File: src/rtl/deal_n_cards.sv
// deal_n_cards: requests NUM cards from the deck, rejects bad/duplicate codes, publishes the hand atomically
module deal_n_cards #(
    parameter int MAX_CARDS = 4,
    parameter int CARD_W    = 6,
    parameter int DECK_SIZE = 52,
    parameter int DUP_CHECK = 1,
    parameter int TIMEOUT   = 255
) (
    input  logic                        clk,
    input  logic                        rst,
    input  logic                        deal_cards,
    input  logic [3:0]                  num_cards,
    input  logic [CARD_W-1:0]           card,
    input  logic                        card_valid,
    output logic                        next_card,
    output logic [MAX_CARDS*CARD_W-1:0] players_cards,
    output logic                        card_deal_done,
    output logic                        deal_error,
    output logic                        busy
);
    localparam int TW = (TIMEOUT > 1) ? $clog2(TIMEOUT) : 1;
    localparam logic [TW-1:0] T_LAST = TW'((TIMEOUT > 0) ? TIMEOUT - 1 : 0);

    typedef enum logic [2:0] {IDLE, REQ, WAIT_LOW, DONE, ERR} state_t;

    state_t                      state;
    logic [3:0]                  count;
    logic [3:0]                  num;
    logic [TW-1:0]               timer;
    logic [MAX_CARDS*CARD_W-1:0] staging;
    logic                        dup;
    logic                        reject;
    logic                        num_ok;

    // Card screening: out-of-deck codes and repeats of already-filled slots are refused
    always_comb begin
        dup = 1'b0;
        for (int j = 0; j < MAX_CARDS; j++)
            dup = dup | ((4'(j) < count) && (staging[j*CARD_W +: CARD_W] == card));
        reject = (32'(card) >= DECK_SIZE) || ((DUP_CHECK != 0) && dup);
        num_ok = (num_cards != 4'd0) && (32'(num_cards) <= MAX_CARDS);
    end

    // Deal FSM; every output is registered and set on entry to the state that owns it
    always_ff @(posedge clk or negedge rst) begin
        if (!rst) begin
            state          <= IDLE;
            count          <= '0;
            num            <= '0;
            timer          <= '0;
            staging        <= '0;
            players_cards  <= '0;
            next_card      <= 1'b0;
            card_deal_done <= 1'b0;
            deal_error     <= 1'b0;
            busy           <= 1'b0;
        end else begin
            card_deal_done <= 1'b0;
            deal_error     <= 1'b0;
            case (state)
                IDLE: begin
                    if (deal_cards && num_ok) begin
                        num       <= num_cards;
                        count     <= '0;
                        staging   <= '0;
                        timer     <= '0;
                        state     <= REQ;
                        next_card <= 1'b1;
                        busy      <= 1'b1;
                    end else if (deal_cards) begin
                        deal_error <= 1'b1;
                    end
                end
                REQ: begin
                    timer <= timer + 1'b1;
                    if (card_valid) begin
                        if (!reject) begin
                            for (int k = 0; k < MAX_CARDS; k++)
                                if (4'(k) == count) staging[k*CARD_W +: CARD_W] <= card;
                            count <= count + 4'd1;
                        end
                        timer     <= '0;
                        state     <= WAIT_LOW;
                        next_card <= 1'b0;
                    end else if ((TIMEOUT != 0) && (timer == T_LAST)) begin
                        state      <= ERR;
                        next_card  <= 1'b0;
                        deal_error <= 1'b1;
                    end
                end
                WAIT_LOW: begin
                    if (count == num) begin
                        state          <= DONE;
                        players_cards  <= staging;
                        card_deal_done <= 1'b1;
                    end else if (!card_valid) begin
                        state     <= REQ;
                        next_card <= 1'b1;
                    end
                end
                DONE: begin
                    state <= IDLE;
                    busy  <= 1'b0;
                end
                ERR: begin
                    state <= IDLE;
                    busy  <= 1'b0;
                end
                default: begin
                    state <= IDLE;
                    busy  <= 1'b0;
                end
            endcase
        end
    end
endmodule
File: config.mk
export PLATFORM = ihp-sg13g2
export DESIGN_NAME = deal_n_cards
export DESIGN_NICKNAME = d
export VERILOG_FILES = /design/src/rtl/deal_n_cards.sv
export SDC_FILE = /design/constraint.sdc
export NUM_CORES = 1
export LEC_CHECK = 0
export BUFFER_PORTS_ARGS = -buffer_cell sg13g2_buf_4
export CORE_MARGIN = 24
export CORE_UTILIZATION = 63
export DETAILED_ROUTE_END_ITERATION = 12
export PLACE_DENSITY = 0.88
export SYNTH_ARGS = -nofsm -noshare
export SYNTH_HDL_FRONTEND = slang
export SYNTH_SLANG_ARGS = --single-unit
File: constraint.sdc
create_clock -name clk -period 2.8 [get_ports clk]
set_input_delay 0.28 -clock clk [delete_from_list [all_inputs] [get_ports clk]]
set_output_delay 0.28 -clock clk [all_outputs]
set_load 0.01 [all_outputs]
==> tab_implementation.tex, run 1 <==
\begin{tabular}{lr}
\hline
Metric & Value \\
\hline
\multicolumn{2}{l}{\textbf{Outcome}} \\
Status & finished with violations \\
Violations in the final reports & max-fanout violations \\
\multicolumn{2}{l}{\textbf{Clock tree}} \\
Clock transition time at the flip-flop clock pins of the worst setup and hold paths & roughly 0.030 ns \\
Deepest level of the CTS H-tree & 4 \\
Setup Buffers After CTS & 0 \\
Clock tree from TritonCTS & done \\
Num Clock Sinks & between 70 and 80 \\
Clock latency of the later-clocked register in the worst-skew pair & $\sim$0.33 ns \\
Hold-fix buffers at CTS & 0 \\
Buffer type at the clock tree root & sg13g2\_buf\_4 \\
TritonCTS Buffers & 17 \\
Clock Tree Buf Depth & 2 \\
\# resized after CTS & 0 \\
\multicolumn{2}{l}{\textbf{Die}} \\
Placeable core region & between 10,000 and 15,000 um\^{}2 \\
Total number of tap cells & 0 \\
Initial core utilization & between 60\% and 70\% \\
\# IOs & between 40 and 50 \\
Rows & 26 \\
Height of the chip & 150 um \\
X dimension of the die & about 150 um \\
Die ar. & about 22,000 um\^{}2 \\
\multicolumn{2}{l}{\textbf{Power and ir drop}} \\
Leakage Power & approximately 210 nW \\
Maximum vdd ir drop & 3620 uV \\
Power per cell area & around 430 nW/um\^{}2 \\
\multicolumn{2}{l}{\textbf{Logic synthesis}} \\
Largest area contributor in the netlist & sg13g2\_dfrbpq\_1 \\
Leading cell types by total area after synthesis & sg13g2\_dfrbpq\_1 (53\%), sg13g2\_mux2\_1 (16\%), sg13g2\_xor2\_1 (5.1\%), sg13g2\_nor2b\_1 (4.7\%), sg13g2\_nor2\_1 (1.8\%) \\
Number of synthesis warnings & 1 \\
Primary FF master, synth & sg13g2\_dfrbpq\_1 \\
Post-synthesis instance area & between 6000 and 7000 um\^{}2 \\
Cells after synthesis & $\sim$320 \\
Leading post-synthesis cells by instance count & sg13g2\_dfrbpq\_1 (71), sg13g2\_mux2\_1 (57), sg13g2\_nor2b\_1 (34) \\
Mapped Avg Cell Area & 20.2 um\^{}2 \\
Fraction of post-synthesis cell area in the top cell type by area & 53.3\% \\
Count of state elements after synthesis & 71 \\
Proportion of synthesized chip area in sequential cells & 53.3\% \\
Count of distinct cell types in the synthesized netlist & 31 \\
Post-Syn Nets & 337 \\
Most repeated cell in the gate-level netlist after synthesis & sg13g2\_dfrbpq\_1 \\
\multicolumn{2}{l}{\textbf{Timing}} \\
Worst relative slew slack & between 70\% and 80\% \\
Number of max-slew violations in the final report & 0 \\
Slew at the pin closest to its max-slew limit & 0.533 ns \\
RSZ-0062 raised after global routing & no \\
Final worst path period need & approximately 1.8 ns \\
Number of hold-slack violations in the final timing report & 0 \\
Setup violators final & 0 \\
Share of the clock period used by the worst path after layout & 62.7\% \\
Highest attainable clock frequency & around 570 MHz \\
Pins over their fanout limit & 1 \\
Layout Skew & $\sim$0.0031 ns \\
TNS Setup & 0 ns \\
\multicolumn{2}{l}{\textbf{Route}} \\
Number of detailed-route iterations in the first pass & 4 \\
Total number of vias & approximately 2,500 \\
Total DRC errors in the routed layout & 0 \\
Total detailed-routing wirelength & between 10 and 15 mm \\
Via-per-instance ratio & roughly 6.3 \\
Number of antenna-violating nets in the routed design & 0 \\
Drt wl/cell & 27.3 um \\
Number of DRC violations after detailed-routing iteration 0 & approximately 190 \\
\multicolumn{2}{l}{\textbf{Finish}} \\
Final instance count without filler cells & between 300 and 400 \\
Syn-to-layout area delta & 15.0\% \\
Share of final-layout standard cells stronger than drive strength 1 & $\sim$15\% \\
Diode count & 0 \\
Nets & about 400 \\
Fin area & $\sim$7500 um\^{}2 \\
\multicolumn{2}{l}{\textbf{Setup path}} \\
Arrival time worst endpoint & between 1.5 and 2 ns \\
Crit path max fanout & 8 \\
Setup CP Type & flop to flop \\
Setup crit start kind & flop \\
Worst path required time & about 3 ns \\
Category of the worst setup path capture point & flop \\
\multicolumn{2}{l}{\textbf{Place}} \\
Half-perimeter wire length after placement & 8.52 mm \\
GP Congestion & about 0.48 \\
Instance area at placement & between 7000 and 8000 um\^{}2 \\
Placed Instances & between 300 and 400 \\
Port bufs & 41 \\
\multicolumn{2}{l}{\textbf{Global route}} \\
First-pass GRT wire length & 17.7 mm \\
Number of global-route vias before repair & between 2,000 and 3,000 \\
Pin count of the biggest net entering global routing & 17 \\
Overall overflow remaining after global route & 0 \\
Overall fraction of global-route tracks in use & 7.15\% \\
Initial antenna violation count & 0 \\
\multicolumn{2}{l}{\textbf{Hold path}} \\
Class of the tightest hold or removal check & primary input to asynchronous set/reset pin \\
\multicolumn{2}{l}{\textbf{Job}} \\
Count of max-cap constraint violations & 0 \\
\hline
\end{tabular}
cell families (layout without fill, tap and decap cells):
kind of cell              after synthesis  after routing  synth area share (%)
xor gates and xnor gates               27             27                  6.00
AOI/OAI and AO/OA                      28             28                  4.53
DFF                                    71             71                  53.3
and+or+nand+nor                       109            109                  15.7
buffers and inverters                  31            103                  4.64
muxes                                  57             57                  15.8
cell usage in the layout, fill, tap and decap left out, types with 2 or more instances in the layout:
cell type        count
sg13g2_dfrbpq_1     71
sg13g2_buf_8        16
sg13g2_buf_1        27
sg13g2_nor2_1       16
sg13g2_nand4_1      10
sg13g2_inv_1        17
sg13g2_nor2b_1      34
sg13g2_a22oi_1       3
sg13g2_a21oi_1       9
sg13g2_and2_1        9
sg13g2_xor2_1       23
sg13g2_or3_1         5
sg13g2_mux2_1       57
sg13g2_o21ai_1       8
sg13g2_a21o_1        4
sg13g2_nor4_1        5
sg13g2_buf_4        42
sg13g2_or2_1         4
sg13g2_nand2_1       7
sg13g2_xnor2_1       4
sg13g2_a221oi_1      3
sg13g2_nor3_1        8
sg13g2_and4_1        2
sg13g2_nand3_1       5
metrics by stage:
stage | utilization, % | total power [mW] | hold WS [ns] | worst slack [ns]
after CTS | 75.1 | 3.27 | 0.130 | 1.03
final | 75.1 | 3.26 | 0.143 | 1.04
after floorplan | - | 2.33 | 0.252 | 1.46
after global routing | 75.1 | 3.42 | 0.112 | 0.889
after global placement | 70.7 | 2.54 | 0.274 | 1.07
after detailed placement | 70.7 | 2.57 | 0.279 | 1.04
where the power goes:
group          internal (mW)  switching [mW]  total, mW
Clock                  0.439           0.264      0.704
Combinational          0.388           0.319      0.708
Sequential              1.71           0.131       1.84
Total                   2.54           0.714       3.26
layout make-up:
type                       count  area, um^2
clock buffer                  17         392
inverter                       9        50.8
multi-input combinational    221        2750
fill                         416        2490
sequential                    71        3480
timing repair buffer          68         791
clock inverter                 9        49.0
worst max-delay path, stage by stage, from the launching register on:
cell             delay [ns]
sg13g2_dfrbpq_1        0.22
sg13g2_buf_1           0.16
sg13g2_xnor2_1         0.12
sg13g2_nand4_1         0.19
sg13g2_or4_1           0.34
sg13g2_buf_1           0.22
sg13g2_buf_1           0.22
sg13g2_mux2_1          0.17
routing by layer:
layer / GRT usage, % / share of wire [%] / vias up / wire [um]
Metal3: 10.6 / 43 / 50 / 4610
Metal5: 0 / 0.44 / - / 48
Metal4: 0.145 / 2.6 / 4 / 280
Metal1: - / - / 1317 / -
Metal2: 18.9 / 54 / 1136 / 5870
flip-flops by register name, indices dropped and copies added (netlist names):
name / count
busy: 1
card_deal_done: 1
count: 4
deal_error: 1
next_card: 1
num: 4
players_cards: 24
staging: 24
state: 3
timer: 8
final timing paths:
kind	from	depth (start not counted)	endpoint	slack [ns]
worst min register to register	num[3]	1	num[3]	0.29
worst max-delay path	count[0]	7	players_cards[17]	1.04
worst min-delay path	rst	1	timer[5]	0.14
worst max register to register	count[0]	7	players_cards[17]	1.04
min in group clk	num_cards[0]	2	num[0]	0.15
max in group asynchronous	rst	4	players_cards[15]	1.97
(Power assumes the default switching activity.)
==> run 2, diff against run 1 <==
--- a/config.mk
+++ b/config.mk
@@ -5,11 +5,12 @@
 export SDC_FILE = /design/constraint.sdc
 export NUM_CORES = 1
 export LEC_CHECK = 0
+export ABC_AREA = 1
 export BUFFER_PORTS_ARGS = -buffer_cell sg13g2_buf_4
 export CORE_MARGIN = 24
-export CORE_UTILIZATION = 63
+export CORE_UTILIZATION = 58
 export DETAILED_ROUTE_END_ITERATION = 12
-export PLACE_DENSITY = 0.88
+export PLACE_DENSITY = 0.82
 export SYNTH_ARGS = -nofsm -noshare
 export SYNTH_HDL_FRONTEND = slang
 export SYNTH_SLANG_ARGS = --single-unit
==> constraint.sdc (replaced) <==
create_clock -name clk -period 1.8 [get_ports clk]
set_input_delay 0.18 -clock clk [delete_from_list [all_inputs] [get_ports clk]]
set_output_delay 0.18 -clock clk [all_outputs]
set_load 0.01 [all_outputs]
==> run 2 against run 1 <==
Effect of this change: the flow still finishes with violations (max-fanout violations); total power up 74%; sequential power up 70%; setup slack worse by 0.70 ns; synthesized area down 1.9%; routed wire length up 3.5%; combinational power up 99%; via count up 9.0%; sequential share of layout area about the same; clock skew up 0.0017 ns; die area up 4.4%; critical endpoint is now staging[3]; highest routed layer is now Metal4.
==> tab_implementation.tex, run 2 <==
\begin{tabular}{lr}
\hline
Metric & Value \\
\hline
\multicolumn{2}{l}{\textbf{Timing}} \\
Number of hold-slack violations in the final timing report & 0 \\
Highest attainable clock frequency & between 600 and 700 MHz \\
Slew at the pin closest to its max-slew limit & between 0.3 and 0.4 ns \\
TNS Setup & 0 ns \\
Setup violators final & 0 \\
Share of the clock period used by the worst path after layout & between 80\% and 90\% \\
Worst relative slew slack & 86.1\% \\
Worst hold slack & between 0.05 and 0.06 ns \\
Pins over their fanout limit & 1 \\
Final worst path period need & between 1 and 1.5 ns \\
RSZ-0062 raised after global routing & no \\
Layout Skew & 0.00479 ns \\
Number of max-slew violations in the final report & 0 \\
\multicolumn{2}{l}{\textbf{Hold path}} \\
Class of the tightest hold or removal check & primary input to asynchronous set/reset pin \\
\multicolumn{2}{l}{\textbf{Clock tree}} \\
Clock Tree Buf Depth & 2 \\
\# resized after CTS & 0 \\
TritonCTS Buffers & 17 \\
Clock tree from TritonCTS & done \\
Buffer type at the clock tree root & sg13g2\_buf\_4 \\
Clock latency of the later-clocked register in the worst-skew pair & 0.33 ns \\
Deepest level of the CTS H-tree & 4 \\
Clock transition time at the flip-flop clock pins of the worst setup and hold paths & about 0.030 ns \\
Num Clock Sinks & a little over 70 \\
\multicolumn{2}{l}{\textbf{Finish}} \\
Utilization after layout & 70.3\% \\
Syn-to-layout area delta & 17.2\% \\
Most common cell after layout, fill and taps aside & sg13g2\_nand2\_1 \\
Fin area & between 7000 and 8000 um\^{}2 \\
Nets & roughly 460 \\
Most used cells in the layout excluding fill and tap cells & sg13g2\_nand2\_1 (90), sg13g2\_dfrbpq\_1 (71), sg13g2\_buf\_4 (42) \\
Registers with the most flip-flops & players\_cards: 24 flops, staging: 24 flops, timer: 8 flops \\
Share of final-layout standard cells stronger than drive strength 1 & 17.0\% \\
Diode count & 0 \\
\multicolumn{2}{l}{\textbf{Logic synthesis}} \\
Leading post-synthesis cells by instance count & sg13g2\_nand2\_1 (90), sg13g2\_dfrbpq\_1 (71), sg13g2\_nor2\_1 (26) \\
Count of state elements after synthesis & 71 \\
Post-synthesis instance area & around 6400 um\^{}2 \\
Most repeated cell in the gate-level netlist after synthesis & sg13g2\_nand2\_1 \\
Post-Syn Nets & $\sim$380 \\
Cells after synthesis & around 370 \\
Leading cell types by total area after synthesis & sg13g2\_dfrbpq\_1 (54\%), sg13g2\_nand2\_1 (10\%), sg13g2\_mux2\_1 (7.1\%), sg13g2\_nand4\_1 (4.3\%), sg13g2\_xnor2\_1 (3.4\%) \\
Proportion of synthesized chip area in sequential cells & between 50\% and 60\% \\
Largest area contributor in the netlist & sg13g2\_dfrbpq\_1 \\
Fraction of post-synthesis cell area in the top cell type by area & 54.3\% \\
Mapped Avg Cell Area & 17.4 um\^{}2 \\
Count of distinct cell types in the synthesized netlist & 27 \\
Primary FF master, synth & sg13g2\_dfrbpq\_1 \\
Number of synthesis warnings & 1 \\
\multicolumn{2}{l}{\textbf{Route}} \\
Total number of vias & 2,732 \\
Number of antenna-violating nets in the routed design & 0 \\
Via-per-instance ratio & just over 6 \\
Total DRC errors in the routed layout & 0 \\
Drt wl/cell & 24.7 um \\
Number of detailed-route iterations in the first pass & 4 \\
Total detailed-routing wirelength & $\sim$11 mm \\
Number of DRC violations after detailed-routing iteration 0 & around 190 \\
\multicolumn{2}{l}{\textbf{Die}} \\
Rows & 27 \\
X dimension of the die & 153 um \\
Height of the chip & roughly 150 um \\
Die ar. & approximately 23,000 um\^{}2 \\
Total number of tap cells & 0 \\
Placeable core region & $\sim$11,000 um\^{}2 \\
\# IOs & 42 \\
Initial core utilization & 59.9\% \\
\multicolumn{2}{l}{\textbf{Setup path}} \\
Crit path max fanout & 8 \\
Setup CP Type & flop to flop \\
Arrival time worst endpoint & around 1.7 ns \\
Worst path required time & between 2 and 2.5 ns \\
Setup crit start kind & flop \\
Category of the worst setup path capture point & flop \\
\multicolumn{2}{l}{\textbf{Power and ir drop}} \\
Combinational share of power & between 20 and 25\% \\
Switching share of power & around 25\% \\
Internal power contribution & about 4.2 mW \\
Leakage Power & $\sim$250 nW \\
Reg power frac & 55.3\% \\
Net switching power of the design & roughly 1.4 mW \\
Maximum vdd ir drop & 9020 uV \\
Total Power & between 5 and 6 mW \\
Clock Power Share & 19.8\% \\
Power per cell area & approximately 750 nW/um\^{}2 \\
\multicolumn{2}{l}{\textbf{Outcome}} \\
Status & finished with violations \\
Violations in the final reports & max-fanout violations \\
\multicolumn{2}{l}{\textbf{Place}} \\
Instance area at placement & about 7000 um\^{}2 \\
Port bufs & roughly 40 \\
Half-perimeter wire length after placement & roughly 8.5 mm \\
GP Congestion & between 0.4 and 0.5 \\
\multicolumn{2}{l}{\textbf{Global route}} \\
First-pass GRT wire length & approximately 18 mm \\
Initial antenna violation count & 0 \\
Number of global-route vias before repair & around 2,900 \\
Overall overflow remaining after global route & 0 \\
Pin count of the biggest net entering global routing & 17 \\
Overall fraction of global-route tracks in use & between 6 and 7\% \\
\multicolumn{2}{l}{\textbf{Job}} \\
Count of max-cap constraint violations & 0 \\
\hline
\end{tabular}
run 2: path summary, 6_finish.rpt:
path                            slack, ns                 to  depth (start not counted)         start
worst min register to register       0.29             num[3]                          1        num[3]
worst min-delay path                 0.05     card_deal_done                          1           rst
max in group asynchronous            1.19  players_cards[13]                          4           rst
worst max-delay path                 0.34         staging[3]                         13      count[3]
min in group clk                     0.05             num[0]                          2  num_cards[0]
worst max register to register       0.34         staging[3]                         13      count[3]
run 2: metrics by stage:
| stage | std cells | setup slack, ns |
|---|---|---|
| floorplan | 368 | 0.666 |
| global placement | 425 | 0.410 |
| detailed placement | 425 | 0.347 |
| CTS | 451 | 0.338 |
| global route | 452 | 0.189 |
| finish | 452 | 0.341 |
run 2: area by class of cell:
cell class,instances,area (um^2)
multi-input combinational,261,2630
clock buffer,17,392
fill,483,3180
inverter,24,134
timing repair buffer,70,820
sequential,71,3480
clock inverter,9,49.0
run 2: logic make-up (layout without fill, tap and decap cells):
family,Yosys count,after routing,synth area share (%)
compound gates,19,19,2.78
xor+xnor,29,29,6.58
buf+inv,36,120,4.59
flops,71,71,54.3
mux,25,25,7.09
simple gates,188,188,24.6
run 2: what timing repair did:
item,4_1_cts,5_1_grt
hold buffers,0,1
setup buffers,0,0
hold endpoints to repair,0,1
run 2: power by group through the flow:
stage | registers [mW] | logic [mW] | clock network, mW
floorplan | 3.12 | 0.875 | 0
global placement | 3.14 | 1.37 | 0
detailed placement | 3.16 | 1.41 | 0
CTS | 3.13 | 1.42 | 1.15
global route | 3.18 | 1.57 | 1.22
finish | 3.13 | 1.41 | 1.12
run 2: routing by layer:
| metal | global-route usage (%) | vias to the layer above | wire length, um |
|---|---|---|---|
| Metal1 | - | 1433 | - |
| Metal2 | 17.8 | 1209 | 5910 |
| Metal3 | 10.6 | 90 | 4800 |
| Metal4 | 0 | 0 | 465 |
| Metal5 | 0 | - | 0 |
run 2: critical path: stages, from the launching register on:
cell and delay (ns):
sg13g2_dfrbpq_1 0.22, sg13g2_nor2_2 0.12, sg13g2_inv_2 0.05, sg13g2_nor2_2 0.08, sg13g2_nand2_2 0.07, sg13g2_nand2_2 0.04, sg13g2_nor2_2 0.04, sg13g2_nor2_2 0.06
sg13g2_nand2_2 0.05, sg13g2_nand2_2 0.07, sg13g2_buf_1 0.15, sg13g2_nand3_1 0.25, sg13g2_nand2_1 0.09, sg13g2_nand2_1 0.05
==> run 3, diff against run 2 <==
--- a/config.mk
+++ b/config.mk
@@ -5,12 +5,12 @@
 export SDC_FILE = /design/constraint.sdc
 export NUM_CORES = 1
 export LEC_CHECK = 0
-export ABC_AREA = 1
+export ABC_AREA = 0
 export BUFFER_PORTS_ARGS = -buffer_cell sg13g2_buf_4
 export CORE_MARGIN = 24
 export CORE_UTILIZATION = 58
 export DETAILED_ROUTE_END_ITERATION = 12
-export PLACE_DENSITY = 0.82
+export PLACE_DENSITY = 0.81
 export SYNTH_ARGS = -nofsm -noshare
 export SYNTH_HDL_FRONTEND = slang
 export SYNTH_SLANG_ARGS = --single-unit
==> constraint.sdc (replaced) <==
create_clock -name clk -period 1.45 [get_ports clk]
set_input_delay 0.145 -clock clk [delete_from_list [all_inputs] [get_ports clk]]
set_output_delay 0.145 -clock clk [all_outputs]
set_load 0.01 [all_outputs]
==> run 3 against run 2 <==
Effect of this change: the run still ends with max-fanout violations unresolved; sequential power rose by 14%; first-iteration DRC count fell by 35%; utilization rose by 0.96 points; setup slack got worse by 0.28 ns; sequential share of layout area fell by 1.2 points; total power rose by 12%; clock power rose by 22%; global-route usage fell by 0.35 points; critical path type unchanged; critical endpoint is now players_cards[10]; largest cell class unchanged; highest routed layer unchanged.
==> tab_implementation.tex, run 3 (synthesis results as in run 1) <==
\begin{tabular}{lr}
\hline
Metric & Value \\
\hline
\multicolumn{2}{l}{\textbf{Outcome}} \\
Status & finished with violations \\
Violations in the final reports & max-fanout violations \\
\multicolumn{2}{l}{\textbf{Route}} \\
Metal4 wire length & between 400 and 500 um \\
Total DRC errors in the routed layout & 0 \\
Number of detailed-route iterations in the first pass & 4 \\
Number of DRC violations after detailed-routing iteration 0 & between 100 and 150 \\
Metal3 wire len & around 4.6 mm \\
Total detailed-routing wirelength & between 10 and 15 mm \\
Wire length on Metal2 & $\sim$5.8 mm \\
Via-per-instance ratio & between 6 and 7 \\
Drt wl/cell & around 27 um \\
Total number of vias & about 2,600 \\
Number of antenna-violating nets in the routed design & 0 \\
\multicolumn{2}{l}{\textbf{Finish}} \\
Most used cells in the layout excluding fill and tap cells & sg13g2\_dfrbpq\_1 (71), sg13g2\_mux2\_1 (57), sg13g2\_buf\_4 (44) \\
Registers with the most flip-flops & players\_cards: 24 flops, staging: 24 flops, timer: 8 flops \\
Syn-to-layout area delta & 18.1\% \\
Number of inserted filler cells in the final layout & about 460 \\
Diode count & 0 \\
Most common cell after layout, fill and taps aside & sg13g2\_dfrbpq\_1 \\
Fin area & around 7700 um\^{}2 \\
Share of final-layout standard cells stronger than drive strength 1 & between 10\% and 20\% \\
Nets & roughly 420 \\
\multicolumn{2}{l}{\textbf{Power and ir drop}} \\
Power per cell area & 822 nW/um\^{}2 \\
Maximum vdd ir drop & between 10,000 and 15,000 uV \\
Total Power & approximately 6.3 mW \\
Leakage Power & between 200 and 300 nW \\
\multicolumn{2}{l}{\textbf{Die}} \\
Die ar. & $\sim$24,000 um\^{}2 \\
Rows & 27 \\
Initial core utilization & approximately 60\% \\
\# IOs & 42 \\
Height of the chip & between 150 and 200 um \\
X dimension of the die & approximately 150 um \\
Total number of tap cells & 0 \\
Placeable core region & 10,800 um\^{}2 \\
\multicolumn{2}{l}{\textbf{Clock tree}} \\
Clock transition time at the flip-flop clock pins of the worst setup and hold paths & 0.03 ns \\
Clock latency of the later-clocked register in the worst-skew pair & about 0.33 ns \\
TritonCTS Buffers & 17 \\
Clock Tree Buf Depth & 2 \\
Buffer type at the clock tree root & sg13g2\_buf\_4 \\
Num Clock Sinks & around 70 \\
Deepest level of the CTS H-tree & 4 \\
Clock tree from TritonCTS & done \\
\multicolumn{2}{l}{\textbf{Place}} \\
Instance area at placement & 7190 um\^{}2 \\
Port bufs & a little over 40 \\
Half-perimeter wire length after placement & around 8.4 mm \\
GP Congestion & approximately 0.50 \\
\multicolumn{2}{l}{\textbf{Global route}} \\
First-pass GRT wire length & between 15 and 20 mm \\
Overall overflow remaining after global route & 0 \\
Number of global-route vias before repair & approximately 2,600 \\
Overall fraction of global-route tracks in use & 6.53\% \\
Initial antenna violation count & 0 \\
Pin count of the biggest net entering global routing & 17 \\
\multicolumn{2}{l}{\textbf{Timing}} \\
Slew at the pin closest to its max-slew limit & $\sim$0.25 ns \\
Pins over their fanout limit & 1 \\
Highest attainable clock frequency & slightly above 700 MHz \\
Worst relative slew slack & about 90\% \\
Share of the clock period used by the worst path after layout & a little over nine tenths \\
Layout Skew & 0.00270 ns \\
Setup violators final & 0 \\
Final worst path period need & between 1 and 1.5 ns \\
Number of max-slew violations in the final report & 0 \\
Number of hold-slack violations in the final timing report & 0 \\
\multicolumn{2}{l}{\textbf{Setup path}} \\
Worst path required time & about 1.7 ns \\
Critical path, cell by cell & xnor2\_1 -> nand4\_1 -> or4\_2 -> buf\_2 -> mux2\_1 \\
Arrival time worst endpoint & 1.59 ns \\
Largest stage delay on the critical path & 0.37 ns \\
Crit path max fanout & 7 \\
Setup CP Type & flop to flop \\
Setup crit start kind & flop \\
Cell at the slowest stage of the critical path & sg13g2\_or4\_2 \\
Category of the worst setup path capture point & flop \\
\multicolumn{2}{l}{\textbf{Hold path}} \\
Class of the tightest hold or removal check & primary input to asynchronous set/reset pin \\
\multicolumn{2}{l}{\textbf{Job}} \\
Count of max-cap constraint violations & 0 \\
\hline
\end{tabular}
==> run 3: cell types whose count changed in the layout (fill, tap and decap cells not counted), moves of 7 or more <==
cell / before / now
sg13g2_a21oi_1: 2 / 9
sg13g2_and2_1: 0 / 9
sg13g2_inv_1: 31 / 17
sg13g2_mux2_1: 25 / 57
sg13g2_nand2_1: 90 / 7
sg13g2_nand2_2: 7 / 0
sg13g2_nand3_1: 13 / 5
sg13g2_nand4_1: 25 / 10
sg13g2_nor2_1: 26 / 16
sg13g2_nor2b_1: 8 / 34
sg13g2_o21ai_1: 15 / 8
sg13g2_xnor2_1: 15 / 4
sg13g2_xor2_1: 14 / 23
==> run 3: critical path: cells and delay by family, from the launching register on <==
family	cells	cell delay [ns]
xor gates and xnor gates	1	0.13
buffers and inverters	1	0.14
DFF	1	0.27
muxes	1	0.15
and+or+nand+nor	2	0.57
==> run 3: final timing paths <==
kind                                endpoint  slack [ns]       start  cells after the start
max                        players_cards[10]        0.07    count[2]                      5
min                               staging[7]        0.03         rst                      1
max reg2reg                players_cards[10]        0.07    count[2]                      5
min reg2reg                           num[3]        0.29      num[3]                      1
max in group asynchronous  players_cards[15]        0.93         rst                      3
min in group clk                  deal_error        0.11  deal_cards                      4
==> run 3: layout make-up <==
cell class                      instances  area (um^2)  area share, %
Inverter                                9         50.8          0.659
Timing Repair Buffer                   82          982           12.7
Clock inverter                          9         49.0          0.635
Sequential cell                        71         3480           45.1
Multi-Input combinational cell        221         2760           35.8
Clock buffer                           17          392           5.08
==> run 3: per-stage QoR <==
step                setup slack [ns]  setup TNS [ns]  util, %  std cells  hold slack, ns
global route                 -0.0187         -0.0668     71.2        409         0.00303
CTS                          0.00160               0     70.5        405         0.00248
floorplan                      0.196               0        -        323           0.242
finish                        0.0650               0     71.2        409          0.0255
global placement              0.0828               0     66.4        379           0.279
detailed placement          -0.00808         -0.0133     66.4        379           0.292
==> run 3: report_power, final <==
part | internal [mW] | total [mW] | switching [mW]
Sequential | 3.31 | 3.57 | 0.259
Combinational | 0.782 | 1.39 | 0.611
Clock | 0.849 | 1.37 | 0.524
==> run 3: metal layers <==
| metal | share of wire, % | vias up | GRT usage (%) |
|---|---|---|---|
| Metal1 | - | 1338 | - |
| Metal3 | 42 | 80 | 9.70 |
| Metal4 | 4.3 | 0 | 0 |
| Metal5 | 0 | - | 0 |
| Metal2 | 54 | 1162 | 17.3 |
==> run 3: timing repair <==
action	4_1_cts	5_1_grt
hold buffers	0	3
endpoints found under the setup margin	11	34
setup buffers	0	1
pin swaps	1	1
gates resized for setup	1	5
hold endpoints to repair	0	3
